[src/rtl/uart_loader_ctrl.sv]
// uart_loader_ctrl
//
// Boot-loader controller that sits behind the UART receiver. It parses a
// framed byte stream into 32-bit word writes and holds the CPU in reset
// while loading. When a frame is loaded and its checksum matches, it
// releases the CPU with the frame base address as the entry PC.
//
// Frame layout:
//   SYNC, ADDR[4] (LE), LEN[2] (LE word count N), DATA[4*N] (LE words), CSUM
//   CSUM is the mod-256 sum of every byte after SYNC and before CSUM.
//
// Ports:
//   clk, rst            system clock, synchronous active-high reset
//   i_rx_data/valid     byte stream from the UART receiver
//   o_rx_ready          a byte is taken when i_rx_valid & o_rx_ready
//   i_rx_frame_error    one-cycle receiver frame-error pulse
//   i_rx_overrun_error  one-cycle receiver overrun pulse
//   o_mem_addr/wdata    word write toward instruction/data RAM
//   o_mem_valid         write request; taken when o_mem_valid & i_mem_ready
//   o_core_reset        holds the CPU in reset
//   o_entry_pc          load base address, meaningful while o_done
//   o_busy              a frame is in progress
//   o_done / o_error    sticky status of the last frame
//   o_err_code          0 none, 1 checksum, 2 UART line error, 3 timeout
//
// Optional build macro UART_LOADER_ACK_EN adds o_tx_data/o_tx_valid/
// i_tx_ready. It sends 'K' on success, or 'E' followed by '0'+code on
// failure. Without the macro those ports do not exist.
module uart_loader_ctrl #(
    parameter logic [7:0]  SYNC_BYTE      = 8'hA5,
    parameter int unsigned TIMEOUT_CYCLES = 5000000
) (
    input  logic        clk,
    input  logic        rst,
    input  logic [7:0]  i_rx_data,
    input  logic        i_rx_valid,
    output logic        o_rx_ready,
    input  logic        i_rx_frame_error,
    input  logic        i_rx_overrun_error,
    output logic [31:0] o_mem_addr,
    output logic [31:0] o_mem_wdata,
    output logic        o_mem_valid,
    input  logic        i_mem_ready,
    output logic        o_core_reset,
    output logic [31:0] o_entry_pc,
    output logic        o_busy,
    output logic        o_done,
    output logic        o_error,
    output logic [1:0]  o_err_code
`ifdef UART_LOADER_ACK_EN
    ,
    output logic [7:0]  o_tx_data,
    output logic        o_tx_valid,
    input  logic        i_tx_ready
`endif
);

    typedef enum logic [2:0] {
        IDLE, ADDR, LEN, DATA, WRITE, CHECK, DONE, ERROR
    } state_t;

    localparam logic [1:0]  ERR_CSUM = 2'd1;
    localparam logic [1:0]  ERR_LINE = 2'd2;
    localparam logic [1:0]  ERR_TMO  = 2'd3;
    localparam bit          TMO_EN   = (TIMEOUT_CYCLES != 0);
    localparam logic [32:0] TMO_LIM  = 33'(TIMEOUT_CYCLES) - 33'd1;

    state_t      state, state_n;
    logic [1:0]  byte_cnt, byte_cnt_n;
    logic [31:0] base, base_n;
    logic [15:0] len, len_n;          // LEN shift register, then remaining words
    logic [7:0]  sum, sum_n;
    logic [31:0] tmo, tmo_n;

    logic [31:0] mem_addr_n, mem_wdata_n, entry_pc_n;
    logic        mem_valid_n, core_reset_n, busy_n, done_n, error_n;
    logic [1:0]  err_code_n;

    logic        rx_acc, line_err, tmo_hit, fail;
    logic [1:0]  fail_code;

    assign o_rx_ready = !rst && (state != WRITE);
    assign rx_acc     = i_rx_valid && o_rx_ready;
    assign line_err   = i_rx_frame_error || i_rx_overrun_error;
    // Fires on the cycle whose increment would make the idle count reach
    // TIMEOUT_CYCLES-1.
    assign tmo_hit    = TMO_EN && (({1'b0, tmo} + 33'd1) >= TMO_LIM);

    always_ff @(posedge clk) begin
        if (rst) begin
            state        <= IDLE;
            byte_cnt     <= '0;
            base         <= '0;
            len          <= '0;
            sum          <= '0;
            tmo          <= '0;
            o_mem_addr   <= '0;
            o_mem_wdata  <= '0;
            o_mem_valid  <= 1'b0;
            o_core_reset <= 1'b1;
            o_entry_pc   <= '0;
            o_busy       <= 1'b0;
            o_done       <= 1'b0;
            o_error      <= 1'b0;
            o_err_code   <= '0;
        end else begin
            state        <= state_n;
            byte_cnt     <= byte_cnt_n;
            base         <= base_n;
            len          <= len_n;
            sum          <= sum_n;
            tmo          <= tmo_n;
            o_mem_addr   <= mem_addr_n;
            o_mem_wdata  <= mem_wdata_n;
            o_mem_valid  <= mem_valid_n;
            o_core_reset <= core_reset_n;
            o_entry_pc   <= entry_pc_n;
            o_busy       <= busy_n;
            o_done       <= done_n;
            o_error      <= error_n;
            o_err_code   <= err_code_n;
        end
    end

    always_comb begin
        state_n      = state;
        byte_cnt_n   = byte_cnt;
        base_n       = base;
        len_n        = len;
        sum_n        = sum;
        tmo_n        = tmo;
        mem_addr_n   = o_mem_addr;
        mem_wdata_n  = o_mem_wdata;
        mem_valid_n  = o_mem_valid;
        core_reset_n = o_core_reset;
        entry_pc_n   = o_entry_pc;
        busy_n       = o_busy;
        done_n       = o_done;
        error_n      = o_error;
        err_code_n   = o_err_code;
        fail         = 1'b0;
        fail_code    = 2'd0;

        unique case (state)
            IDLE, DONE, ERROR: begin
                // Only a SYNC byte starts a frame; anything else is dropped.
                if (rx_acc && (i_rx_data == SYNC_BYTE)) begin
                    state_n      = ADDR;
                    byte_cnt_n   = '0;
                    sum_n        = '0;
                    done_n       = 1'b0;
                    error_n      = 1'b0;
                    err_code_n   = '0;
                    core_reset_n = 1'b1;
                    busy_n       = 1'b1;
                end
            end
            WRITE: begin
                // Line errors are ignored here, so the write in flight
                // always completes.
                if (i_mem_ready) begin
                    mem_valid_n = 1'b0;
                    mem_addr_n  = o_mem_addr + 32'd4;
                    len_n       = len - 16'd1;
                    state_n     = (len == 16'd1) ? CHECK : DATA;
                end
            end
            default: begin
                // ADDR, LEN, DATA, CHECK
                // Priority: line error, then timeout, then byte processing.
                if (line_err) begin
                    fail      = 1'b1;
                    fail_code = ERR_LINE;
                end else if (tmo_hit) begin
                    fail      = 1'b1;
                    fail_code = ERR_TMO;
                end else if (rx_acc) begin
                    byte_cnt_n = byte_cnt + 2'd1;
                    if (state != CHECK) begin
                        sum_n = sum + i_rx_data;
                    end
                    case (state)
                        ADDR: begin
                            base_n = {i_rx_data, base[31:8]};
                            if (byte_cnt == 2'd3) begin
                                base_n[1:0] = 2'b00;
                                mem_addr_n  = base_n;
                                byte_cnt_n  = '0;
                                state_n     = LEN;
                            end
                        end
                        LEN: begin
                            len_n = {i_rx_data, len[15:8]};
                            if (byte_cnt == 2'd1) begin
                                byte_cnt_n = '0;
                                state_n    = (len_n != '0) ? DATA : CHECK;
                            end
                        end
                        DATA: begin
                            mem_wdata_n = {i_rx_data, o_mem_wdata[31:8]};
                            if (byte_cnt == 2'd3) begin
                                byte_cnt_n  = '0;
                                mem_valid_n = 1'b1;
                                state_n     = WRITE;
                            end
                        end
                        CHECK: begin
                            if (i_rx_data == sum) begin
                                state_n      = DONE;
                                done_n       = 1'b1;
                                core_reset_n = 1'b0;
                                entry_pc_n   = base;
                                busy_n       = 1'b0;
                            end else begin
                                fail      = 1'b1;
                                fail_code = ERR_CSUM;
                            end
                        end
                        default: ;
                    endcase
                end
            end
        endcase

        if (fail) begin
            state_n      = ERROR;
            error_n      = 1'b1;
            err_code_n   = fail_code;
            busy_n       = 1'b0;
            core_reset_n = 1'b1;
        end

        // The idle counter restarts on every accepted byte and on every
        // state change. It is frozen while a write is outstanding.
        if (rx_acc || (state_n != state) ||
            (state == IDLE) || (state == DONE) || (state == ERROR)) begin
            tmo_n = '0;
        end else if (state != WRITE) begin
            tmo_n = tmo + 32'd1;
        end
    end

`ifdef UART_LOADER_ACK_EN
    logic       tx_pend;
    logic [7:0] tx_pend_data;
    logic       enter_done, enter_error, restart;

    assign enter_done  = (state_n == DONE)  && (state != DONE);
    assign enter_error = (state_n == ERROR) && (state != ERROR);
    assign restart     = (state_n == ADDR) &&
                         ((state == IDLE) || (state == DONE) || (state == ERROR));

    // A new SYNC wins over any acknowledge still being sent.
    always_ff @(posedge clk) begin
        if (rst || restart) begin
            o_tx_valid   <= 1'b0;
            o_tx_data    <= '0;
            tx_pend      <= 1'b0;
            tx_pend_data <= '0;
        end else if (enter_done) begin
            o_tx_valid <= 1'b1;
            o_tx_data  <= 8'h4B;
            tx_pend    <= 1'b0;
        end else if (enter_error) begin
            o_tx_valid   <= 1'b1;
            o_tx_data    <= 8'h45;
            tx_pend      <= 1'b1;
            tx_pend_data <= 8'h30 + {6'd0, err_code_n};
        end else if (o_tx_valid && i_tx_ready) begin
            if (tx_pend) begin
                o_tx_data <= tx_pend_data;
                tx_pend   <= 1'b0;
            end else begin
                o_tx_valid <= 1'b0;
            end
        end
    end
`endif

endmodule

[config.mk]
export PLATFORM = asap7
export DESIGN_NAME = uart_loader_ctrl
export DESIGN_NICKNAME = d
export VERILOG_FILES = /design/src/rtl/uart_loader_ctrl.sv
export SDC_FILE = /design/constraint.sdc
export NUM_CORES = 1
export LEC_CHECK = 0
export BUFFER_PORTS_ARGS = -buffer_cell BUFx4_ASAP7_75t_R
export CAP_MARGIN = 10
export CORE_UTILIZATION = 45
export CORNER = BC
export DETAILED_ROUTE_END_ITERATION = 7
export HOLD_SLACK_MARGIN = 2.0
export PLACE_DENSITY = 0.72
export SYNTH_ARGS = -nofsm -noshare
export SYNTH_HDL_FRONTEND = slang
export SYNTH_SLANG_ARGS = --single-unit
[constraint.sdc]
# times in ps, capacitances in fF
create_clock -name clk -period 720 [get_ports clk]
set_clock_uncertainty 15 [all_clocks]
set_input_delay 108 -clock clk [delete_from_list [all_inputs] [get_ports clk]]
set_output_delay 108 -clock clk [all_outputs]
set_load 2 [all_outputs]
==> results of run 1 <==
==> power by group through the flow <==
stage                     Sequential [mW]  Combinational [mW]  Clock (mW)
after floorplan                     0.443               0.274           0
after global placement              0.454               0.269           0
after detailed placement            0.454               0.269           0
after CTS                           0.440               0.270       0.382
after global routing                0.440               0.283       0.395
final                               0.440               0.272       0.379
==> flip-flops by register name, indices dropped and copies added (netlist names) <==
register	count
base	32
byte_cnt	2
len	16
o_busy	1
o_core_reset	1
o_done	1
o_entry_pc	32
o_err_code	2
o_error	1
o_mem_addr	30
o_mem_valid	1
o_mem_wdata	32
state	3
sum	8
tmo	32
==> synth_stat cells (all sizes together), types with 2 or more instances <==
cell      n  area share [%]
OA21     55             3.7
OR2      35             2.0
OR3      53             3.1
OR5      10            0.77
NOR3      7            0.83
AO31      3            0.46
AND4     21             1.5
DFFHQN  194              37
AOI22     2            0.19
OA211   122             9.4
XOR2     19             2.0
AND2     21             1.2
AO32     30             2.3
AOI21    11            0.85
INV     157             4.5
FA        6            0.81
AOI211   12             1.4
AND3     50             2.9
OR4      24             1.6
NAND2   136             7.9
NOR2     45             2.6
BUF      86             4.5
OAI21    23             1.8
XNOR2    14             1.5
AND5      5            0.39
AO22      5            0.43
AO21     59             3.4
==> logic make-up after synthesis <==
kind of cell | Yosys count
AOI/OAI and AO/OA | 324
xor gates and xnor gates | 33
adders and majority gates | 6
other | 1
buffers and inverters | 243
DFF | 194
and+or+nand+nor | 407
==> path summary, 6_finish.rpt <==
check	from	end	slack [ps]	cells after the start
max reg2reg	tmo[3]	tmo[18]	237	10
min reg2reg	o_err_code[0]	o_err_code[0]	20	1
min	o_err_code[0]	o_err_code[0]	20	1
max	tmo[3]	tmo[18]	237	10
==> per-stage QoR <==
stage | hold slack, ps | cell area, µm² | utilization, % | cells
3_3_place_gp | 19.9 | 160 | 48.6 | 1377
2_1_floorplan | 19.0 | 151 | - | 1209
4_1_cts | 20.2 | 167 | 50.6 | 1409
6_report | 19.8 | 167 | 50.6 | 1409
5_1_grt | 21.7 | 167 | 50.6 | 1409
3_5_place_dp | 20.0 | 160 | 48.6 | 1377
==> worst reg2reg max path, stage delays in order (launching register included) <==
cell and delay, ps:
DFFHQNx1 45, OR4x1 50, OR3x1 52, OR3x2 38, AO22x1 20, OR4x1 30
OA211x2 37, OA211x2 44, NOR3x2 14, XNOR2x1 62, AND4x2 66
==> per-layer routing <==
layer,up-vias,global-route usage (%),part of all wire [%]
M1,4258,-,-
M2,5973,21.1,40
M3,580,18.1,50
M4,88,1.96,8.5
M5,0,1.96,2.1
M6,0,0,0
M7,-,0,0
==> layout make-up <==
cell class	count	area [µm²]	area share (%)
Sequential cell	194	56.6	33.8
Multi-Input combinational cell	770	80.7	48.3
Tap cell	134	3.91	2.34
Clock buffer	22	4.91	2.94
Clock inverter	10	2.00	1.19
Inverter	157	6.88	4.12
Timing Repair Buffer	120	12.2	7.28
Tie cell	2	0.0875	0.0523
==> flow_summary.yaml, run 1 <==
global_routing:
  grt_overflow: 0
  grt_first_pass_wirelength_mm: 4.81
  grt_usage_pct: 8.90
  grt_start_max_net_pins: 96
  first_global_vias: 9717
synthesis:
  synth_simple_gate_area_share_pct: 24.9
  ys_seq_area_share_pct: 37.5
  synth_adder_area_share_pct: 0.811
  ys.flop_type: "DFFHQNx1"
  synth_comb_area_leader: "simple AND/OR/NAND/NOR gates"
  synthXorXnorAreaFrac_pct: 3.53
  synth.distinct_cells: 37
  avgSynthCellArea_um2: 0.125
  synth_seq_cells: 194
  ys_warn_count: 1
  syn_area_um2: 151
  synth_compound_area_share_pct: 24.2
  syn_inst: 1208
  synth-async-reset-ratio_pct: 0
timing:
  rsz0062_at_grt: "false"
  fmaxAchievable_mhz: 2070
  final.period_utilization_pct: 67.1
  relSlewSlack_pct: 12.9
  period_needed_ps: 483
  finalHoldViolCount: 0
  setup_viol: 0
  worstMarginPinSlew_ps: 279
  slew_violations: 0
  timing.final.ws_setup_ps: 237
  setup_tns_ps: 0
clock_network:
  clock_path_buffers: 2
  clk_pin_slew_ps: 15
  hold_buffers: 0
  clock_sinks: 194
  cts_tree: "built"
  htreeDepth: 4
  post-cts-setup-buffers: 0
  post_cts_resized: 0
  root_buffer: "BUFx4"
  clock_latency_ps: 66
  cts_buffers: 17
finish:
  nNetsFinal: 1282
  layout-drive-gt1-share_pct: 34.3
  layout_common_cells: "DFFHQNx1 (194), INVx1 (156), NAND2x1 (136)"
  fill_cells: 1642
  final_common_cell: "DFFHQNx1"
  syn_to_final_growth_pct: 10.8
  num_antenna_cells: 0
setup_path:
  worstSetupPathType: "reg -> reg"
  cpMaxStageDelayCell: "XNOR2x1"
  cp.required_ps: 759
  path_buf_inv: 0
  max_stage_delay_ps: 62
  cp.arrival_ps: 522
  cp_cell_sequence: "OR4x1, OR3x1, OR3x2, AO22x1, OR4x1, OA211x2, OA211x2, NOR3x2, XNOR2x1, AND4x2"
  end_kind: "flip-flop"
  critPathLaunchType: "flip-flop"
  critPathTopFamily: "simple AND/OR/NAND/NOR gates"
  worstPathMaxFanout: 32
pwr:
  p_comb_share_pct: 24.9
  irDropWorstVdd_mv: 3.08
  internal-power_mw: 0.729
  netSwitchingPower_mw: 0.362
  leakage_nw: 117
  switching_share_pct: 33.2
  power_density_nw_per_um2: 6520
  p_total_mw: 1.09
  power.share.sequential_pct: 40.3
  clockPowerShare_pct: 34.7
route:
  wl_m4_um: 258
  ant_nets: 0
  wl_m2_mm: 1.21
  wl_m3_mm: 1.52
  drc: 0
  drt_iter0_markers: 335
  via_per_inst: 7.74
  wl_per_cell_um: 2.16
  routed_wl_mm: 3.04
  num_vias: 10900
  drt_first_pass_iters: 4
floorplanning:
  die_h_um: 20.3
  dieWidth_um: 20.3
  core_um2: 330
  fp-row-count: 67
  initial_core_util_pct: 45.7
  num_io_pins: 118
  dieArea_um2: 413
placed_design:
  dp.final_hpwl_mm: 2.13
  dp_slack_ps: 209
  gp_congestion: 0.543
  io_buffers: 115
run:
  cap_violations: 0
run_status:
  status: "finished, final reports clean"
hold_path:
  hp-class: "reg -> reg"
(Power assumes the default switching activity.)
==> run 2: changes to the inputs <==
PLACE_DENSITY = 0.75   (was 0.72)
clock period = 400 ps   (was 720 ps; I/O delays follow)
==> flow_summary.yaml, run 2 (same netlist as run 1, synthesis figures left out) <==
run_status:
  status: "finished, final reports clean"
route:
  wl_m2_mm: 1.21
  via_per_inst: 7.44
  drc: 0
  num_vias: 10800
  ant_nets: 0
  drt_iter0_markers: 283
  wl_per_cell_um: 2.13
  routed_wl_mm: 3.11
  top_layer_used: "M5"
  drt_first_pass_iters: 4
  wl_m4_um: 281
  wl_m3_mm: 1.55
placed_design:
  dp.final_hpwl_mm: 2.26
  gp_congestion: 0.567
  dp.cells: 1422
  io_buffers: 115
setup_path:
  max_stage_delay_ps: 45
  cp.arrival_ps: 426
  worstSetupPathType: "reg -> reg"
  cp_common_cell: "OA211x2"
  cp-startpoint: "tmo[5]"
  cp_cell_sequence: "OR4x2, BUFx3, OA211x2, OR4x1, OR3x1, AO32x1, OA211x2, BUFx3, OA211x2, OA211x2, AOI211x1"
  cp.required_ps: 434
  worstPathMaxFanout: 27
  timing.rr.start: "tmo[5]"
  path_buf_inv: 2
  ff2ff_path_depth: 11
  end_kind: "flip-flop"
  crit_cells: 11
  critPathTopFamily: "compound AO/OA/AOI/OAI gates"
  cpMaxStageDelayCell: "OA211x2"
  critPathLaunchType: "flip-flop"
clock_network:
  cts_tree: "built"
  clock_path_buffers: 2
  clock_sinks: 194
  htreeDepth: 4
  cts_buffers: 17
  root_buffer: "BUFx4"
  clock_latency_ps: 66
  clk_pin_slew_ps: 15
finish:
  finalNonFillerCells: 1457
  layout_common_cells: "DFFHQNx1 (194), INVx1 (156), NAND2x1 (136)"
  num_antenna_cells: 0
  regArea_um2: 56.6
  syn_to_final_growth_pct: 13.3
  utilization_pct: 51.8
  final_common_cell: "DFFHQNx1"
  layout-drive-gt1-share_pct: 36.8
  multi_input_area_um2: 80.8
  fill_cells: 1666
  nNetsFinal: 1330
timing:
  setup_tns_ps: 0
  fmaxAchievable_mhz: 2560
  final.period_utilization_pct: 97.8
  period_needed_ps: 391
  worstMarginPinSlew_ps: 226
  slew_violations: 0
  setup_viol: 0
  rsz0062_at_grt: "false"
  finalHoldViolCount: 0
  relSlewSlack_pct: 29.3
global_routing:
  grt_first_pass_wirelength_mm: 4.89
  grt_start_max_net_pins: 148
  grt_usage_pct: 9.09
  grt_overflow: 0
  first_global_vias: 9825
floorplanning:
  core_um2: 330
  dieWidth_um: 20.3
  initial_core_util_pct: 45.7
  num_io_pins: 118
  fp-row-count: 67
  die_h_um: 20.3
  dieArea_um2: 413
run:
  cap_violations: 0
pwr:
  leakage_nw: 123
  power_density_nw_per_um2: 11300
  irDropWorstVdd_mv: 3.78
hold_path:
  hp-class: "in -> reg"
  min_from: "i_rx_data[6]"
  hold_depth: 2
run 2: cell count changes in the layout (fill, tap and decap cells not counted), moves of 2 or more:
cell	before	now
BUFx6f	0	9
BUFx3	5	43
CKINVDCx6p67	1	3
INVx5	0	3
CKINVDCx5p33	3	0
INVx6	4	2
BUFx2	0	3
BUFx24	3	1
run 2: layout make-up:
cell class	instances	area share [%]
clock buffers	22	2.45
flip-flops and latches	194	33.1
clock inverters	10	1.01
well taps	134	2.28
inverters	157	4.02
repair buffers	168	9.87
tie cells	2	0.0512
multi-input cells	770	47.2
run 2: metrics by stage:
stage / worst slack (ps) / total power [mW] / hold WS, ps / cell area, µm²
2_1_floorplan: 17.7 / 1.29 / 19.0 / 151
3_3_place_gp: 7.09 / 1.33 / 20.3 / 165
3_5_place_dp: 3.49 / 1.33 / 20.0 / 165
4_1_cts: 3.22 / 1.93 / 4.81 / 171
5_1_grt: 1.61 / 1.98 / 4.31 / 171
6_report: 8.99 / 1.93 / 8.47 / 171
run 2: path summary, 6_finish.rpt:
path	slack, ps	to
max	9	o_mem_addr[2]
min	8	o_mem_wdata[30]
max reg2reg	9	o_mem_addr[2]
min reg2reg	20	o_err_code[0]
run 2: repair_timing:
item / in CTS / in global routing
hold endpoints to repair: 1 / 0
hold buffers: 1 / 0
resized for setup: 0 / 3
setup endpoints to repair: 0 / 32
setup buffers: 0 / 2
run 2: layer usage:
| layer | vias to the layer above | track usage, % |
|---|---|---|
| M1 | 4354 | - |
| M2 | 5862 | 21.2 |
| M3 | 545 | 18.6 |
| M4 | 77 | 2.28 |
| M5 | 0 | 2.02 |
| M6 | 0 | 0 |
| M7 | - | 0 |
run 2: worst reg2reg max path: stages, from the launching register on:
cell,delay [ps]
DFFHQNx1,40
OR4x2,42
BUFx3,21
OA211x2,23
OR4x1,26
OR3x1,21
AO32x1,25
OA211x2,33
BUFx3,22
OA211x2,46
OA211x2,52
AOI211x1,11
run 2: power by group:
group	total, mW	switching [mW]	leakage, nW	internal, mW
logic	0.533	0.326	86.6	0.206
registers	0.784	0.0237	32.0	0.760
clock network	0.611	0.302	4.81	0.309
total	1.93	0.652	123	1.28
==> run 3: changes to the inputs <==
PLACE_DENSITY = 0.65   (was 0.75)
clock period = 390 ps   (was 400 ps; I/O delays follow)
==> flow_summary.yaml, run 3 (same netlist as run 1, synthesis figures left out) <==
run_status:
  status: "finished, final reports clean"
finish:
  design_area_um2: 172
  syn_to_final_growth_pct: 13.7
  final_common_cell: "DFFHQNx1"
  nNetsFinal: 1333
  finalNonFillerCells: 1459
  layout_common_cells: "DFFHQNx1 (194), INVx1 (156), NAND2x1 (136)"
  layout-drive-gt1-share_pct: 37.1
  fill_cells: 1736
  num_antenna_cells: 0
  utilization_pct: 52.0
pwr:
  power_density_nw_per_um2: 11700
  irDropWorstVdd_mv: 4.05
  leakage_nw: 125
  p_total_mw: 2.00
floorplanning:
  num_io_pins: 118
  fp-row-count: 67
  initial_core_util_pct: 45.7
  core_um2: 330
  dieWidth_um: 20.3
  die_h_um: 20.3
  dieArea_um2: 413
route:
  ant_nets: 0
  num_vias: 10900
  via_per_inst: 7.47
  drc: 0
  routed_wl_mm: 3.14
  wl_per_cell_um: 2.15
  drt_first_pass_iters: 4
  drt_iter0_markers: 368
clock_network:
  htreeDepth: 4
  cts_buffers: 17
  clock_path_buffers: 2
  root_buffer: "BUFx4"
  cts_tree: "built"
  clock_sinks: 194
  clk_pin_slew_ps: 16
  clock_latency_ps: 65
global_routing:
  grt_overflow: 0
  grt_start_max_net_pins: 148
  grt_usage_pct: 9.18
  grt_first_pass_wirelength_mm: 4.90
  first_global_vias: 9648
timing:
  fmaxAchievable_mhz: 2610
  period_needed_ps: 383
  final.period_utilization_pct: 98.1
  whs_ps: 7.61
  worstMarginPinSlew_ps: 250
  finalHoldViolCount: 0
  setup_viol: 0
  relSlewSlack_pct: 21.8
  slew_violations: 0
setup_path:
  worstPathMaxFanout: 32
  cp.arrival_ps: 423
  critPathLaunchType: "flip-flop"
  end_kind: "flip-flop"
  timing.rr.start: "tmo[5]"
  cp.required_ps: 430
  cp-startpoint: "tmo[5]"
  worstSetupPathType: "reg -> reg"
placed_design:
  placedInstanceArea_um2: 165
  gp_congestion: 0.561
  dp.cells: 1421
  io_buffers: 115
  dp.final_hpwl_mm: 2.20
run:
  cap_violations: 0
hold_path:
  min_from: "i_rx_data[6]"
  hp-class: "in -> reg"
-- run 3: worst paths after layout --
path	endpoint	depth (start not counted)	slack, ps
max	tmo[23]	12	7
min	o_mem_wdata[30]	2	8
min reg2reg	o_err_code[0]	1	20
max reg2reg	tmo[23]	12	7
-- run 3: cell type report --
cell class | instances | area (µm²) | area share [%]
Multi-Input combinational cell | 770 | 80.9 | 47.2
Timing Repair Buffer | 171 | 17.3 | 10.1
Clock buffer | 23 | 4.69 | 2.74
Inverter | 157 | 6.88 | 4.01
Tie cell | 2 | 0.0875 | 0.0510
Tap cell | 134 | 3.91 | 2.28
Clock inverter | 8 | 1.17 | 0.680
Sequential cell | 194 | 56.6 | 33.0
-- run 3: stage by stage --
step | setup TNS, ps | setup slack [ps]
2_1_floorplan | 0 | 7.73
3_3_place_gp | 0 | 1.03
3_5_place_dp | -23.4 | -2.85
4_1_cts | 0 | 3.35
5_1_grt | -1.55 | -0.856
6_report | 0 | 7.41
-- run 3: timing repair --
item | CTS | global route
pin swaps | 0 | 2
setup buffers | 0 | 6
gates resized for setup | 2 | 7
hold buffers | 1 | 0
endpoints found under the setup margin | 4 | 30
endpoints found under the hold margin | 1 | 0
-- run 3: critical path: stages, from the launching register on --
cell and delay (ps):
DFFHQNx1 41, OR4x2 41, BUFx3 21, OR5x1 32, AND2x2 15, OR3x1 19
AO32x1 26, OA211x2 30, OA211x2 36, NOR3x2 13, XNOR2x1 19, BUFx10 25
AND4x2 29
-- run 3: report_power, final --
| group | leakage [nW] | internal (mW) | switching (mW) |
|---|---|---|---|
| clock network | 5.06 | 0.351 | 0.294 |
| logic | 87.5 | 0.217 | 0.336 |
| registers | 32.0 | 0.779 | 0.0220 |
-- run 3: routing by layer --
layer	track usage, %	vias up	share of wire [%]	wire (µm)
M1	-	4358	-	-
M4	1.85	89	7.0	221
M6	0	0	0	0
M2	21.5	5937	40	1260
M7	0	-	0	0
M5	2.14	0	2.3	71
M3	18.9	511	50	1580
